$ cat config.mk
export PLATFORM = ihp-sg13g2
export DESIGN_NAME = control_sequencer_flat
export DESIGN_NICKNAME = d
export VERILOG_FILES = /design/src/rtl/control_sequencer_pkg.sv /design/src/rtl/control_sequencer_if.sv /design/src/rtl/control_sequencer_seq_next_mux.sv /design/src/rtl/control_sequencer.sv /design/src/flat_wrapper.sv
export SDC_FILE = /design/constraint.sdc
export NUM_CORES = 1
export LEC_CHECK = 0
export BUFFER_PORTS_ARGS = -buffer_cell sg13g2_buf_2
export CAP_MARGIN = 0
export CORE_AREA = 18 18 81 84
export CTS_BUF_LIST = sg13g2_buf_4 sg13g2_buf_8
export DETAILED_ROUTE_END_ITERATION = 8
export DIE_AREA = 0 0 99 102
export MAX_ROUTING_LAYER = Metal4
export PLACE_DENSITY = 0.74
export SLEW_MARGIN = 20
export SYNTH_ARGS = -nofsm -noshare
export SYNTH_HDL_FRONTEND = slang
export SYNTH_SLANG_ARGS = --single-unit
export TNS_END_PERCENT = 50
$ cat constraint.sdc
create_clock -name clk -period 1.75 [get_ports clk]
set_input_delay 0.175 -clock clk [delete_from_list [all_inputs] [get_ports clk]]
set_output_delay 0.175 -clock clk [all_outputs]
set_load 0.01 [all_outputs]
$ cat src/rtl/control_sequencer_pkg.sv
// Shared encodings and default geometry for the microprogram sequencer.
package ctrl_seq_pkg;

  localparam int SW_DEF          = 6;
  localparam int RESET_STATE_DEF = 0;
  localparam int TRAP_STATE_DEF  = 61;
  localparam int MOC_TIMEOUT_DEF = 15;
  localparam int TW_DEF          = 4;

  localparam logic [2:0] NS_ENC  = 3'b000;
  localparam logic [2:0] NS_INC  = 3'b001;
  localparam logic [2:0] NS_JMP  = 3'b010;
  localparam logic [2:0] NS_CJMP = 3'b011;
  localparam logic [2:0] NS_WAIT = 3'b100;
  localparam logic [2:0] NS_CENC = 3'b101;
  localparam logic [2:0] NS_CALL = 3'b110;
  localparam logic [2:0] NS_RET  = 3'b111;

  localparam logic [1:0] COND_TRUE = 2'b00;
  localparam logic [1:0] COND_PASS = 2'b01;
  localparam logic [1:0] COND_MOC  = 2'b10;
  localparam logic [1:0] COND_Z    = 2'b11;

endpackage

$ cat src/rtl/control_sequencer_if.sv
// Microinstruction/status bundle into the sequencer and control state back out.
interface control_sequencer_if #(
  parameter int SW = ctrl_seq_pkg::SW_DEF
);
  logic          hold;
  logic [SW-1:0] enc_state;
  logic [2:0]    ns_sel;
  logic [SW-1:0] cr_addr;
  logic [1:0]    cond_sel;
  logic          inv;
  logic          cond_pass;
  logic          moc;
  logic          z_flag;
  logic [SW-1:0] state;
  logic          in_wait;
  logic          trap;

  modport master (
    output hold, enc_state, ns_sel, cr_addr, cond_sel, inv, cond_pass, moc, z_flag,
    input  state, in_wait, trap
  );

  modport slave (
    input  hold, enc_state, ns_sel, cr_addr, cond_sel, inv, cond_pass, moc, z_flag,
    output state, in_wait, trap
  );
endinterface

$ cat src/rtl/control_sequencer_seq_next_mux.sv
// Combinational next-state selection: condition select, increment, ns_sel decode.
// CTRL_SEQ_CALL_RET_EN adds the call/return encodings; otherwise they trap.
module seq_next_mux
  import ctrl_seq_pkg::*;
#(
  parameter int SW         = SW_DEF,
  parameter int TRAP_STATE = TRAP_STATE_DEF
) (
  input  logic [SW-1:0] state,
  input  logic [SW-1:0] enc_state,
  input  logic [SW-1:0] cr_addr,
  input  logic [2:0]    ns_sel,
  input  logic [1:0]    cond_sel,
  input  logic          inv,
  input  logic          cond_pass,
  input  logic          moc,
  input  logic          z_flag,
  input  logic          timeout,
`ifdef CTRL_SEQ_CALL_RET_EN
  input  logic [SW-1:0] ret_addr,
  output logic          call,
`endif
  output logic [SW-1:0] next_state,
  output logic          waiting,
  output logic          trap_req
);

  logic [SW-1:0] inc;
  logic          sel;
  logic          c;

  always_comb begin
    inc = state + SW'(1);
    case (cond_sel)
      COND_TRUE: sel = 1'b1;
      COND_PASS: sel = cond_pass;
      COND_MOC:  sel = moc;
      default:   sel = z_flag;
    endcase
    c = sel ^ inv;
  end

  always_comb begin
    next_state = state;
    waiting    = 1'b0;
    trap_req   = 1'b0;
`ifdef CTRL_SEQ_CALL_RET_EN
    call       = 1'b0;
`endif
    case (ns_sel)
      NS_ENC:  next_state = enc_state;
      NS_INC:  next_state = inc;
      NS_JMP:  next_state = cr_addr;
      NS_CJMP: next_state = c ? cr_addr : inc;
      NS_CENC: next_state = c ? enc_state : cr_addr;
      NS_WAIT: begin
        // A completing memory op on the last allowed cycle still advances normally.
        if (moc) begin
          next_state = inc;
        end else begin
          waiting = 1'b1;
          if (timeout) begin
            next_state = SW'(TRAP_STATE);
            trap_req   = 1'b1;
          end
        end
      end
`ifdef CTRL_SEQ_CALL_RET_EN
      NS_CALL: begin
        call       = 1'b1;
        next_state = cr_addr;
      end
      NS_RET:  next_state = ret_addr;
`else
      NS_CALL, NS_RET: begin
        next_state = SW'(TRAP_STATE);
        trap_req   = 1'b1;
      end
`endif
      default: next_state = state;
    endcase
  end

endmodule

$ cat src/rtl/control_sequencer.sv
// Microprogram sequencer: state register, MOC watchdog, trap flag and optional
// one-level return register (CTRL_SEQ_CALL_RET_EN).
module control_sequencer
  import ctrl_seq_pkg::*;
#(
  parameter int SW          = SW_DEF,
  parameter int RESET_STATE = RESET_STATE_DEF,
  parameter int TRAP_STATE  = TRAP_STATE_DEF,
  parameter int MOC_TIMEOUT = MOC_TIMEOUT_DEF,
  parameter int TW          = TW_DEF
) (
  input  logic               clk,
  input  logic               reset,
  control_sequencer_if.slave bus
);

  logic [SW-1:0] state_q;
  logic [TW-1:0] wdog_q;
  logic          trap_q;
  logic [SW-1:0] next_state;
  logic          waiting;
  logic          trap_req;
  logic          timeout;

  assign timeout = (wdog_q == TW'(MOC_TIMEOUT - 1));

`ifdef CTRL_SEQ_CALL_RET_EN
  logic [SW-1:0] ret_q;
  logic          call;
`endif

  seq_next_mux #(
    .SW         (SW),
    .TRAP_STATE (TRAP_STATE)
  ) u_mux (
    .state      (state_q),
    .enc_state  (bus.enc_state),
    .cr_addr    (bus.cr_addr),
    .ns_sel     (bus.ns_sel),
    .cond_sel   (bus.cond_sel),
    .inv        (bus.inv),
    .cond_pass  (bus.cond_pass),
    .moc        (bus.moc),
    .z_flag     (bus.z_flag),
    .timeout    (timeout),
`ifdef CTRL_SEQ_CALL_RET_EN
    .ret_addr   (ret_q),
    .call       (call),
`endif
    .next_state (next_state),
    .waiting    (waiting),
    .trap_req   (trap_req)
  );

  always_ff @(posedge clk) begin
    if (reset) begin
      state_q <= SW'(RESET_STATE);
      wdog_q  <= '0;
      trap_q  <= 1'b0;
    end else if (bus.hold) begin
      trap_q  <= 1'b0;
    end else begin
      state_q <= next_state;
      trap_q  <= trap_req;
      // Counts consecutive waiting cycles; any other cycle, or the trap itself, restarts it.
      wdog_q  <= (waiting && !trap_req) ? wdog_q + TW'(1) : '0;
    end
  end

`ifdef CTRL_SEQ_CALL_RET_EN
  always_ff @(posedge clk) begin
    if (reset) begin
      ret_q <= '0;
    end else if (!bus.hold && call) begin
      ret_q <= state_q + SW'(1);
    end
  end
`endif

  assign bus.state   = state_q;
  assign bus.trap    = trap_q;
  assign bus.in_wait = (bus.ns_sel == NS_WAIT) && !bus.moc;

endmodule

$ cat src/flat_wrapper.sv
// flat-port wrapper written by rule: the top's interface ports become plain ports
module control_sequencer_flat import ctrl_seq_pkg::*;
#(
  parameter int SW          = SW_DEF,
  parameter int RESET_STATE = RESET_STATE_DEF,
  parameter int TRAP_STATE  = TRAP_STATE_DEF,
  parameter int MOC_TIMEOUT = MOC_TIMEOUT_DEF,
  parameter int TW          = TW_DEF
)
  (clk, reset, bus_hold, bus_enc_state, bus_ns_sel, bus_cr_addr, bus_cond_sel, bus_inv, bus_cond_pass, bus_moc, bus_z_flag, bus_state, bus_in_wait, bus_trap);
  control_sequencer_if #(.SW(SW)) bus_i ();
  input  logic clk;
  input  logic reset;
  input wire logic [$bits(bus_i.hold)-1:0] bus_hold;
  input wire logic [$bits(bus_i.enc_state)-1:0] bus_enc_state;
  input wire logic [$bits(bus_i.ns_sel)-1:0] bus_ns_sel;
  input wire logic [$bits(bus_i.cr_addr)-1:0] bus_cr_addr;
  input wire logic [$bits(bus_i.cond_sel)-1:0] bus_cond_sel;
  input wire logic [$bits(bus_i.inv)-1:0] bus_inv;
  input wire logic [$bits(bus_i.cond_pass)-1:0] bus_cond_pass;
  input wire logic [$bits(bus_i.moc)-1:0] bus_moc;
  input wire logic [$bits(bus_i.z_flag)-1:0] bus_z_flag;
  output wire logic [$bits(bus_i.state)-1:0] bus_state;
  output wire logic [$bits(bus_i.in_wait)-1:0] bus_in_wait;
  output wire logic [$bits(bus_i.trap)-1:0] bus_trap;
  assign bus_i.hold = bus_hold;
  assign bus_i.enc_state = bus_enc_state;
  assign bus_i.ns_sel = bus_ns_sel;
  assign bus_i.cr_addr = bus_cr_addr;
  assign bus_i.cond_sel = bus_cond_sel;
  assign bus_i.inv = bus_inv;
  assign bus_i.cond_pass = bus_cond_pass;
  assign bus_i.moc = bus_moc;
  assign bus_i.z_flag = bus_z_flag;
  assign bus_state = bus_i.state;
  assign bus_in_wait = bus_i.in_wait;
  assign bus_trap = bus_i.trap;
  control_sequencer #(.SW(SW), .RESET_STATE(RESET_STATE), .TRAP_STATE(TRAP_STATE), .MOC_TIMEOUT(MOC_TIMEOUT), .TW(TW)) u_core (.clk(clk), .reset(reset), .bus(bus_i));
endmodule
==> qor.log, run 1 <==
INFO  status         result_of_the_run=finished clean
INFO  die            initial_utilization=0.401
INFO  clocking       cts.clk_slew.worst_paths=0.04ns
INFO  logic_synthesis synth_cell_type_count=30
INFO  worst_setup_path crit_path_start_kind=flop
INFO  timing         fanout_violations=0
INFO  drt            drt-pass1-iter-count=4
INFO  run            maxCapViolations=0
INFO  clocking       tritoncts_clock_tree=done
INFO  global_routing antenna_found_initial=0
INFO  clocking       cts.root.buffer_cell=sg13g2_buf_4
INFO  drt            wl_metal3=1400um
INFO  drt            detail_route.wirelength=3410um
INFO  logic_synthesis synth_sequential_area_ratio=0.335
INFO  timing         fmaxAchievable=0.868GHz
INFO  die            io_pins=32
INFO  worst_setup_path worst_path_max_delay_cell=sg13g2_dfrbpq_1
INFO  die            die_area=10100um^2
INFO  logic_synthesis ffs_latches_synth=11
INFO  global_routing grt_first_pass_wirelength=5400um
INFO  timing         fin_crit=1.15ns
INFO  worst_setup_path worstPathBufferInverterCount=0
INFO  logic_synthesis synth.avg_cell_area=13.6um^2
INFO  placed_design  detailed_place_hpwl=2960um
INFO  timing         report.final.slew_viol_count=0
INFO  hold_path      min_from=reset
INFO  drt            drt.antenna.violating_nets=0
INFO  worst_setup_path timing.setup.critical_path_class=reg -> reg
INFO  worst_setup_path worstPathArrival=1.18ns
INFO  pwr            power_leakage=137nW
INFO  clocking       cts_hold_buffers=0
INFO  layout         layout.filler_cells=240
INFO  logic_synthesis synth_comb_area_leader=simple AND/OR/NAND/NOR gates
INFO  worst_setup_path crit_path_start=u_core.bus.state[0]$_SDFFE_PP0P_
INFO  drt            metal4_wirelength=180um
INFO  worst_setup_path endpoint_kind_of_the_worst_setup_timing_path=flop
INFO  worst_setup_path critPathRequiredTime=1.78ns
INFO  pwr            fin_total_pwr=0.596mW
INFO  clocking       clock_latency_on_the_worst_skew_pair=0.17ns
INFO  placed_design  io_buffers=31
INFO  logic_synthesis post_synth_and_or_nand_nor_area_fraction=0.297
INFO  timing         whs=0.146ns
INFO  placed_design  gp_routability_congestion=0.579
INFO  drt            metal2_routed_length=1830um
INFO  clocking       clock_sinks=11
INFO  logic_synthesis synth_compound_gate_area_share=0.177
INFO  logic_synthesis synth.mux.area_fraction=0.0474
INFO  drt            detailroute.via_count=950
INFO  layout         ff_latch_area=539um^2
INFO  drt            route.detailed.vias_per_inst=5.86
INFO  clocking       max-clock-path-buffers=2
INFO  timing         finalHoldViolCount=0
INFO  die            floorplan.tapcells=0
INFO  logic_synthesis postSynthCellCount=118
INFO  pwr            power_density=301nW/um^2
INFO  timing         slew_headroom=0.897
INFO  clocking       postCtsResizedCells=0
INFO  worst_setup_path worstPathMaxFanout=7
INFO  die            fp.dieH=102um
INFO  die            core.rowCount=17
INFO  logic_synthesis synth_xor_area_frac=0.0722
INFO  worst_setup_path timing.reg2reg.worst_path_depth=6
INFO  timing         min_period_over_period=0.659
INFO  timing         worst_pin_slew=0.258ns
INFO  worst_setup_path regToRegSetupSlack=0.60ns
INFO  worst_setup_path timing.critical_path.depth=6
INFO  die            fp.dieW=99um
INFO  layout         multi_input_comb_area=954um^2
INFO  hold_path      min_path_cells=2
INFO  layout         finalNetCount=187
INFO  placed_design  placed_cells=158
INFO  clocking       post-cts-setup-buffers=0
INFO  global_routing globalRouteTotalUtil=0.0655
INFO  hold_path      holdCritPathClass=in -> reg
INFO  clocking       tritoncts.num_buffers=3
INFO  timing         rsz0062_at_grt=false
INFO  pwr            vdd_drop_max=1.81mV
INFO  worst_setup_path critical_path.max_stage_delay=0.27ns
INFO  worst_setup_path list_of_cells_traversed_by_the_critical_path=nand3_1 > or2_1 > nor2_1 > xnor2_1 > o21ai_1 > a221oi_1
INFO  layout         post_synthesis_to_final_layout_area_growth=23.0%
INFO  die            core=4010um^2
INFO  worst_setup_path critical-path-top-delay-family=simple AND/OR/NAND/NOR gates
INFO  layout         drive_above_1_share=0.235
INFO  drt            drc_errors=0
INFO  layout         finish.cell_count_without_fillers=162
INFO  timing         finalSetupTns=0ns
INFO  global_routing grt-ovfl-total=0
INFO  logic_synthesis synthesis.yosys.warnings=1
INFO  layout         antenna-diode-count=0
INFO  timing         finalSetupViolations=0
INFO  global_routing grt_start_max_net_pins=9
INFO  drt            detailedRoute.firstIterationViolations=89
INFO  worst_setup_path r2r-start=u_core.bus.state[0]$_SDFFE_PP0P_
INFO  clocking       number_of_levels_the_h_tree_was_split_into=1
INFO  logic_synthesis syn_area=1610um^2
INFO  timing         fin_worst_skew=0.00311ns
INFO  drt            detail_route.wl_per_cell=21.0um
INFO  global_routing grt_pass1_vias=928
==> worst reg2reg max path, stage delays in order, from the launching register on <==
cell             delay, ns
sg13g2_dfrbpq_1       0.27
sg13g2_nand3_1        0.18
sg13g2_or2_1          0.15
sg13g2_nor2_1         0.10
sg13g2_xnor2_1        0.11
sg13g2_o21ai_1        0.07
sg13g2_a221oi_1       0.12
==> path summary, 6_finish.rpt <==
path / endpoint
worst max-delay path: u_core.bus.state[5]$_SDFFE_PP0P_
worst min-delay path: u_core.bus.state[0]$_SDFFE_PP0P_
worst max register to register: u_core.bus.state[5]$_SDFFE_PP0P_
worst min register to register: u_core.wdog_q[0]$_SDFFE_PP0N_
==> cells in the mapped netlist <==
master           count  area share
sg13g2_nor2_1       10       0.045
sg13g2_tiehi         1      0.0045
sg13g2_nand2b_1      5       0.028
sg13g2_nor4_1        1      0.0068
sg13g2_buf_4         1      0.0090
sg13g2_and2_1        4       0.023
sg13g2_a221oi_1      6       0.054
sg13g2_mux2_1        2       0.023
sg13g2_inv_1        10       0.034
sg13g2_nand2_1      12       0.054
sg13g2_or2_1         3       0.017
sg13g2_a21o_1        3       0.024
sg13g2_nand4_1       1      0.0068
sg13g2_buf_8         1       0.015
sg13g2_mux2_2        2       0.025
sg13g2_a22oi_1       8       0.054
sg13g2_nand3_1       5       0.028
sg13g2_o21ai_1       6       0.034
sg13g2_xnor2_1       5       0.045
sg13g2_dfrbpq_1     11        0.33
sg13g2_or2_2         1      0.0068
sg13g2_buf_2         1      0.0056
sg13g2_nor3_1        4       0.023
sg13g2_nor2b_1       6       0.034
sg13g2_or3_2         1      0.0090
sg13g2_xor2_1        3       0.027
sg13g2_buf_1         1      0.0045
sg13g2_a21oi_1       2       0.011
sg13g2_nand3b_1      1      0.0079
sg13g2_and3_1        1      0.0079
==> layout by cell type (no fill, tap or decap), drive strengths merged <==
cell type  Yosys  final
buf            4     37
inv           10     11
nand2         12     12
nand3          5      5
mux2           4      4
or2            4      4
a21oi          2      2
nor4           1      1
nor2b          6      6
nand2b         5      5
a21o           3      3
xor2           3      3
nor2          10     10
a22oi          8      8
nand3b         1      1
tiehi          1     11
xnor2          5      5
nor3           4      4
nand4          1      1
and3           1      1
dfrbpq        11     11
and2           4      4
o21ai          6      6
or3            1      1
a221oi         6      6
==> state kept, by name, indices dropped and copies added, names as in the netlist <==
name / cells
u_core.bus.trap: 1
u_core.wdog_q: 4
u_core.bus.state: 6
==> cell families (layout without fill, tap and decap cells) <==
kind of cell / after synthesis / after routing
xor+xnor: 8 / 8
compound gates: 25 / 25
other cells: 1 / 11
simple gates: 55 / 55
flops: 11 / 11
buf+inv: 14 / 48
mux: 4 / 4
==> through the flow <==
stage / instance area (um^2) / util / setup WS, ns
finish: 1980 / 0.494 / 0.597
global route: 1980 / 0.494 / 0.511
floorplan: 1680 / - / 0.642
detailed placement: 1930 / 0.481 / 0.454
CTS: 1980 / 0.494 / 0.603
global placement: 1930 / 0.481 / 0.452
==> final cells by class <==
type	instances	share of cell area
Clock inverter	1	0.00275
Timing Repair Buffer	34	0.153
Tie cell	11	0.0403
Sequential cell	11	0.272
Multi-Input combinational cell	92	0.482
Clock buffer	3	0.0220
Inverter	10	0.0275
==> where the power goes <==
group | switching (mW) | internal, mW | total (mW)
registers | 0.00759 | 0.356 | 0.364
clock network | 0.0522 | 0.0647 | 0.117
logic | 0.0593 | 0.0555 | 0.115
total | 0.119 | 0.477 | 0.596
==> per-layer routing <==
layer / track usage / up-vias / share of wire
Metal5: - / - / 0
Metal4: 0.00235 / 0 / 0.053
Metal3: 0.0695 / 51 / 0.41
Metal2: 0.124 / 403 / 0.54
Metal1: - / 496 / -
Power figures use the tool's default switching activity.
==> run 2: changes to the inputs <==
clock period = 1.2 ns   (was 1.75 ns; I/O delays follow)
==> run 2 against run 1 <==
Register-to-register slack worse by 0.49 ns. Die area is the same. Via count down 1.4%. Global-route usage is 0.058 points higher. Combinational power grew 56%. Non-clock buffer count rose by 5. Maximum frequency grew 5.9%. Total power grew 48%.
==> qor.log, run 2 (same netlist as run 1, synthesis figures left out) <==
INFO  status         result_of_the_run=finished clean
INFO  clocking       cts.clk_slew.worst_paths=0.05ns [about the same]
INFO  die            fp.dieW=99um [unchanged]
INFO  placed_design  io_buffers=31 [unchanged]
INFO  timing         min_period_over_period=0.907 [+0.248]
INFO  worst_setup_path regToRegSetupSlack=0.11ns [-0.49 ns]
INFO  pwr            power_leakage=132nW [-3.6%]
INFO  timing         finalSetupViolations=0 [unchanged]
INFO  clocking       clock_latency_on_the_worst_skew_pair=0.17ns [about the same]
INFO  timing         finalHoldViolCount=0 [unchanged]
INFO  timing         report.final.slew_viol_count=0 [unchanged]
INFO  drt            route.detailed.vias_per_inst=5.61 [-4.3%]
INFO  drt            drt-pass1-iter-count=4 [unchanged]
INFO  layout         commonest_cells_after_routing_fill_and_taps_aside=sg13g2_buf_2 (31), sg13g2_nand2_1 (12), sg13g2_inv_1 (11), sg13g2_dfrbpq_1 (11), sg13g2_tiehi (11)
INFO  drt            detailroute.via_count=937 [-1.4%]
INFO  placed_design  gp_routability_congestion=0.581 [+0.22%]
INFO  clocking       clock_sinks=11 [unchanged]
INFO  clocking       tritoncts_clock_tree=done
INFO  placed_design  detailed_place_hpwl=2920um [-1.4%]
INFO  worst_setup_path critPathRequiredTime=1.23ns [-0.55 ns]
INFO  worst_setup_path worst_setup_path_endpoint=u_core.bus.state[5]$_SDFFE_PP0P_
INFO  die            die_area=10100um^2 [unchanged]
INFO  clocking       postCtsResizedCells=0 [unchanged]
INFO  pwr            power_density=436nW/um^2 [+45%]
INFO  clocking       number_of_levels_the_h_tree_was_split_into=1 [unchanged]
INFO  die            initial_utilization=0.401 [unchanged]
INFO  layout         post_synthesis_to_final_layout_area_growth=25.3%
INFO  placed_design  pre_cts_ws=-0.0244ns [-0.478 ns]
INFO  timing         slew_headroom=0.911 [+0.0134]
INFO  global_routing grt-ovfl-total=0 [unchanged]
INFO  die            core=4010um^2 [unchanged]
INFO  clocking       tritoncts.num_buffers=3 [unchanged]
INFO  layout         finish.instance_area=2020um^2 [+1.8%]
INFO  worst_setup_path crit_path_start=u_core.bus.state[2]$_SDFFE_PP0P_
INFO  clocking       cts_hold_buffers=0 [unchanged]
INFO  worst_setup_path worstPathArrival=1.12ns [-0.06 ns]
INFO  worst_setup_path crit_path_start_kind=flop
INFO  global_routing grt_first_pass_wirelength=5450um [+0.93%]
INFO  timing         fanout_violations=0 [unchanged]
INFO  drt            drc_errors=0 [unchanged]
INFO  worst_setup_path timing.setup.critical_path_class=reg -> reg
INFO  timing         fin_crit=1.09ns [-0.0641 ns]
INFO  worst_setup_path endpoint_kind_of_the_worst_setup_timing_path=flop
INFO  clocking       cts.root.buffer_cell=sg13g2_buf_4
INFO  drt            metal4_wirelength=112um [-38%]
INFO  timing         fin_worst_skew=0.00330ns [+0.000195 ns]
INFO  layout         finalNetCount=192 [+2.7%]
INFO  drt            wl_metal3=1390um [-0.93%]
INFO  clocking       post-cts-setup-buffers=0 [unchanged]
INFO  timing         rsz0062_at_grt=false
INFO  worst_setup_path worstPathMaxFanout=4 [-3]
INFO  worst_setup_path regToRegEndpoint=u_core.bus.state[5]$_SDFFE_PP0P_
INFO  placed_design  detailed_place.area=1970um^2 [+1.9%]
INFO  die            core.rowCount=17 [unchanged]
INFO  timing         finalWorstSetupSlack=0.112ns [-0.486 ns]
INFO  die            floorplan.tapcells=0 [unchanged]
INFO  worst_setup_path r2r-start=u_core.bus.state[2]$_SDFFE_PP0P_
INFO  hold_path      holdCritPathClass=in -> reg
INFO  layout         final_common_cell=sg13g2_buf_2
INFO  timing         worst_pin_slew=0.224ns [-0.0336 ns]
INFO  drt            detail_route.wl_per_cell=20.5um [-2.7%]
INFO  global_routing globalRouteTotalUtil=0.0661 [+0.000576]
INFO  global_routing antenna_found_initial=0 [unchanged]
INFO  clocking       max-clock-path-buffers=2 [unchanged]
INFO  timing         fmaxAchievable=0.919GHz [+5.9%]
INFO  drt            detailedRoute.firstIterationViolations=68 [-24%]
INFO  global_routing grt_start_max_net_pins=9 [unchanged]
INFO  drt            drt.antenna.violating_nets=0 [unchanged]
INFO  drt            detail_route.wirelength=3420um [+0.29%]
INFO  run            maxCapViolations=0 [unchanged]
INFO  global_routing grt_pass1_vias=875 [-5.7%]
INFO  worst_setup_path timing.reg2reg.worst_path_depth=6 [unchanged]
INFO  layout         drive_above_1_share=0.228 [-0.00702]
INFO  pwr            vdd_drop_max=4.04mV [+120%]
INFO  layout         max_reg_flops=6 [unchanged]
INFO  layout         antenna-diode-count=0 [unchanged]
INFO  drt            metal2_routed_length=1920um [+5.0%]
INFO  die            fp.dieH=102um [unchanged]
INFO  die            io_pins=32 [unchanged]
-- run 2: worst min-delay path by stage --
stage | startpoint | end | slack, ns | cells past startpoint
final | bus_hold | u_core.bus.trap$_SDFF_PP0_ | 0.14 | 2
after global routing | bus_cr_addr[3] | u_core.bus.state[3]$_SDFFE_PP0P_ | 0.14 | 3
after CTS | bus_hold | u_core.bus.trap$_SDFF_PP0_ | 0.13 | 2
after detailed placement | u_core.wdog_q[0]$_SDFFE_PP0N_ | u_core.wdog_q[0]$_SDFFE_PP0N_ | 0.31 | 2
after global placement | u_core.wdog_q[0]$_SDFFE_PP0N_ | u_core.wdog_q[0]$_SDFFE_PP0N_ | 0.31 | 2
after floorplan | bus_hold | u_core.bus.trap$_SDFF_PP0_ | 0.18 | 1
-- run 2: area by class of cell --
class                   count  area [um^2]
tie cells                  11         79.8
repair buffers             39          339
multi-input cells          92          954
inverters                  10         54.4
clock inverters             1         5.44
flip-flops and latches     11          539
fillers                   249         1990
clock buffers               3         43.5
-- run 2: worst max-delay path, cell delays in order (launching register included) --
cell and delay (ns):
sg13g2_dfrbpq_1 0.21, sg13g2_nand3_1 0.16, sg13g2_or2_1 0.15, sg13g2_nor2_1 0.10, sg13g2_xnor2_1 0.11, sg13g2_o21ai_1 0.07, sg13g2_a221oi_1 0.14
-- run 2: through the flow --
stage / std cells / hold WS, ns / setup TNS [ns] / power [mW] / utilization
2_1_floorplan: 128 / 0.181 / 0 / 0.642 / -
3_3_place_gp: 163 / 0.308 / 0 / 0.703 / 0.490
3_5_place_dp: 163 / 0.308 / -0.0561 / 0.709 / 0.490
4_1_cts: 167 / 0.134 / 0 / 0.883 / 0.503
5_1_grt: 167 / 0.140 / 0 / 0.919 / 0.503
6_report: 167 / 0.137 / 0 / 0.880 / 0.503
-- run 2: routing by layer --
metal,track usage,part of all wire
Metal2,0.131,0.56
Metal3,0.0669,0.41
Metal4,0,0.033
Metal5,-,0
-- run 2: where the power goes --
| part | switching [mW] | total, mW | internal (mW) |
|---|---|---|---|
| Combinational | 0.0935 | 0.179 | 0.0850 |
| Clock | 0.0809 | 0.175 | 0.0945 |
| Sequential | 0.00654 | 0.526 | 0.519 |
==> run 3: changes to the inputs <==
==> constraint.sdc (replaced) <==
create_clock -name clk -period 1.2 [get_ports clk]
set_input_delay 0.06 -clock clk [delete_from_list [all_inputs] [get_ports clk]]
set_output_delay 0.06 -clock clk [all_outputs]
set_load 0.01 [all_outputs]
==> run 3 against run 2 <==
Sequential power hardly changed. Clock power hardly changed. Maximum frequency is 2.1% higher. Critical endpoint unchanged. Clock skew is 0.0023 ns lower. Worst setup slack better by 0.022 ns. Register-to-register slack better by 0.02 ns. First-iteration DRC count is 16% higher. Non-clock buffer count is 1 lower. Wire length is 4.4% higher.
==> qor.log, run 3 (same netlist as run 1, synthesis figures left out) <==
INFO  status         result_of_the_run=finished clean
INFO  pwr            netSwitchingFraction=0.208 [+0.00268]
INFO  layout         final_common_cell=sg13g2_buf_2
INFO  worst_setup_path worstPathMaxFanout=4 [unchanged]
INFO  pwr            cellInternalPower=0.698mW [-0.16%]
INFO  worst_setup_path crit_path_start_kind=flop
INFO  clocking       clock_sinks=11 [unchanged]
INFO  layout         finalNetCount=191 [-0.52%]
INFO  worst_setup_path critPathRequiredTime=1.23ns [about the same]
INFO  pwr            share_clk_of_total_power=0.201 [+0.002]
INFO  pwr            seq_power_share=0.597 [about the same]
INFO  die            io_pins=32 [unchanged]
INFO  placed_design  io_buffers=31 [unchanged]
INFO  timing         finalSetupTns=0ns [unchanged]
INFO  global_routing grt_first_pass_wirelength=5850um [+7.4%]
INFO  pwr            total_switching_power=0.184mW [+1.5%]
INFO  layout         drive_above_1_share=0.235 [+0.00739]
INFO  clocking       number_of_levels_the_h_tree_was_split_into=1 [unchanged]
INFO  global_routing antenna_found_initial=0 [unchanged]
INFO  clocking       cts_hold_buffers=0 [unchanged]
INFO  global_routing use_metal2=0.146 [+0.0150]
INFO  layout         antenna-diode-count=0 [unchanged]
INFO  global_routing globalRoutemetal3Util=0.0706 [+0.00372]
INFO  drt            route.detailed.vias_per_inst=5.81 [+3.6%]
INFO  layout         max_reg_flops=6 [unchanged]
INFO  global_routing globalRouteTotalUtil=0.0721 [+0.00605]
INFO  clocking       clock_latency_on_the_worst_skew_pair=0.17ns [about the same]
INFO  clocking       cts.clk_slew.worst_paths=0.04ns [about the same]
INFO  hold_path      holdCritPathClass=in -> reg
INFO  drt            metal4_wirelength=189um [+69%]
INFO  timing         slew_headroom=0.913 [+0.00278]
INFO  die            fp.dieH=102um [unchanged]
INFO  timing         finalHoldViolCount=0 [unchanged]
INFO  drt            wl_metal3=1420um [+2.3%]
INFO  timing         finalSetupViolations=0 [unchanged]
INFO  drt            detail_route.wl_per_cell=21.5um [+5.0%]
INFO  timing         fin_crit=1.07ns [-0.0222 ns]
INFO  worst_setup_path crit_path_start=u_core.bus.state[2]$_SDFFE_PP0P_
INFO  hold_path      min_from=reset
INFO  die            core=4010um^2 [unchanged]
INFO  pwr            fin_total_pwr=0.881mW [+0.18%]
INFO  worst_setup_path worstPathArrival=1.09ns [-0.03 ns]
INFO  global_routing grt-ovfl-total=0 [unchanged]
INFO  layout         commonest_cells_after_routing_fill_and_taps_aside=sg13g2_buf_2 (31), sg13g2_nand2_1 (12), sg13g2_inv_1 (11), sg13g2_dfrbpq_1 (11), sg13g2_tiehi (11)
INFO  placed_design  placed_cells=161 [-1.2%]
INFO  clocking       max-clock-path-buffers=2 [unchanged]
INFO  die            initial_utilization=0.401 [unchanged]
INFO  timing         worst_pin_slew=0.217ns [-0.00697 ns]
INFO  drt            drc_errors=0 [unchanged]
INFO  die            die_area=10100um^2 [unchanged]
INFO  run            maxCapViolations=0 [unchanged]
INFO  layout         post_synthesis_to_final_layout_area_growth=25.1% [about the same]
INFO  die            core.rowCount=17 [unchanged]
INFO  placed_design  gp_routability_congestion=0.578 [-0.48%]
INFO  worst_setup_path endpoint_kind_of_the_worst_setup_timing_path=flop
INFO  drt            metal2_routed_length=1960um [+2.1%]
INFO  die            fp.dieW=99um [unchanged]
INFO  pwr            power_frac_comb=0.202 [about the same]
INFO  timing         report.final.slew_viol_count=0 [unchanged]
INFO  timing         whs=0.0386ns [-0.0986 ns]
INFO  global_routing grt_max_usage_layer=Metal2
INFO  global_routing globalRoutemetal4Util=0 [unchanged]
INFO  drt            drt-pass1-iter-count=4 [unchanged]
INFO  die            floorplan.tapcells=0 [unchanged]
INFO  clocking       tritoncts_clock_tree=done
INFO  pwr            vdd_drop_max=1.99mV [-51%]
INFO  drt            drt.antenna.violating_nets=0 [unchanged]
INFO  pwr            power_leakage=130nW [-1.5%]
INFO  drt            detailedRoute.firstIterationViolations=79 [+16%]
INFO  timing         fin_worst_skew=0.00103ns [-0.00227 ns]
INFO  placed_design  detailed_place_hpwl=3040um [+3.9%]
INFO  worst_setup_path timing.setup.critical_path_class=reg -> reg
INFO  clocking       tritoncts.num_buffers=3 [unchanged]
INFO  layout         finalCoreUtilization=0.502 [about the same]
INFO  clocking       cts.root.buffer_cell=sg13g2_buf_4
INFO  layout         finish.cell_count_without_fillers=166 [-0.60%]
INFO  pwr            power_density=438nW/um^2 [+0.27%]
INFO  global_routing grt_pass1_vias=958 [+9.5%]
INFO  timing         rsz0062_at_grt=false
INFO  drt            detail_route.wirelength=3570um [+4.4%]
INFO  timing         min_period_over_period=0.889 [-0.0185]
INFO  worst_setup_path r2r-start=u_core.bus.state[2]$_SDFFE_PP0P_
INFO  drt            detailroute.via_count=965 [+3.0%]
INFO  timing         fanout_violations=0 [unchanged]
INFO  timing         fmaxAchievable=0.938GHz [+2.1%]
INFO  global_routing grt_start_max_net_pins=9 [unchanged]
## run 3: repair_timing
item,in CTS,in global routing
setup endpoints to repair,0,2
setup buffers,0,1
resized for setup,0,1
## run 3: power by group through the flow
stage	Sequential (mW)	Combinational [mW]	Clock (mW)
2_1_floorplan	0.538	0.104	0
3_3_place_gp	0.532	0.168	0
3_5_place_dp	0.532	0.175	0
4_1_cts	0.526	0.176	0.183
5_1_grt	0.527	0.200	0.200
6_report	0.526	0.178	0.177
## run 3: worst max-delay path: stages (launching register included)
cell and delay, ns:
sg13g2_dfrbpq_1 0.21, sg13g2_nand3_1 0.13, sg13g2_or2_1 0.14, sg13g2_nor2_1 0.10, sg13g2_xnor2_1 0.11, sg13g2_o21ai_1 0.07, sg13g2_a221oi_1 0.15
## run 3: worst paths after layout
| kind | cells after the start | slack (ns) | endpoint |
|---|---|---|---|
| setup / recovery | 6 | 0.13 | u_core.bus.state[5]$_SDFFE_PP0P_ |
| hold / removal | 2 | 0.04 | u_core.bus.trap$_SDFF_PP0_ |
| setup reg to reg | 6 | 0.13 | u_core.bus.state[5]$_SDFFE_PP0P_ |
| hold reg to reg | 2 | 0.33 | u_core.wdog_q[0]$_SDFFE_PP0N_ |
## run 3: final cells by class
class	count	area, um^2
Fill cell	258	2000
Multi-Input combinational cell	92	960
Sequential cell	11	539
Timing Repair Buffer	38	332
Tie cell	11	79.8
Inverter	10	54.4
Clock buffer	3	43.5
Clock inverter	1	5.44
## run 3: routing by layer
layer | vias to the layer above | part of all wire
Metal5 | - | 0
Metal4 | 0 | 0.053
Metal3 | 51 | 0.40
Metal2 | 411 | 0.55
Metal1 | 503 | -
## run 3: metrics by stage
| step | area [um^2] | setup slack [ns] |
|---|---|---|
| after global placement | 1950 | 0.0536 |
| after global routing | 2010 | 0.0193 |
| after detailed placement | 1950 | 0.00617 |
| final | 2010 | 0.134 |
| after floorplan | 1680 | 0.183 |
| after CTS | 2000 | 0.104 |
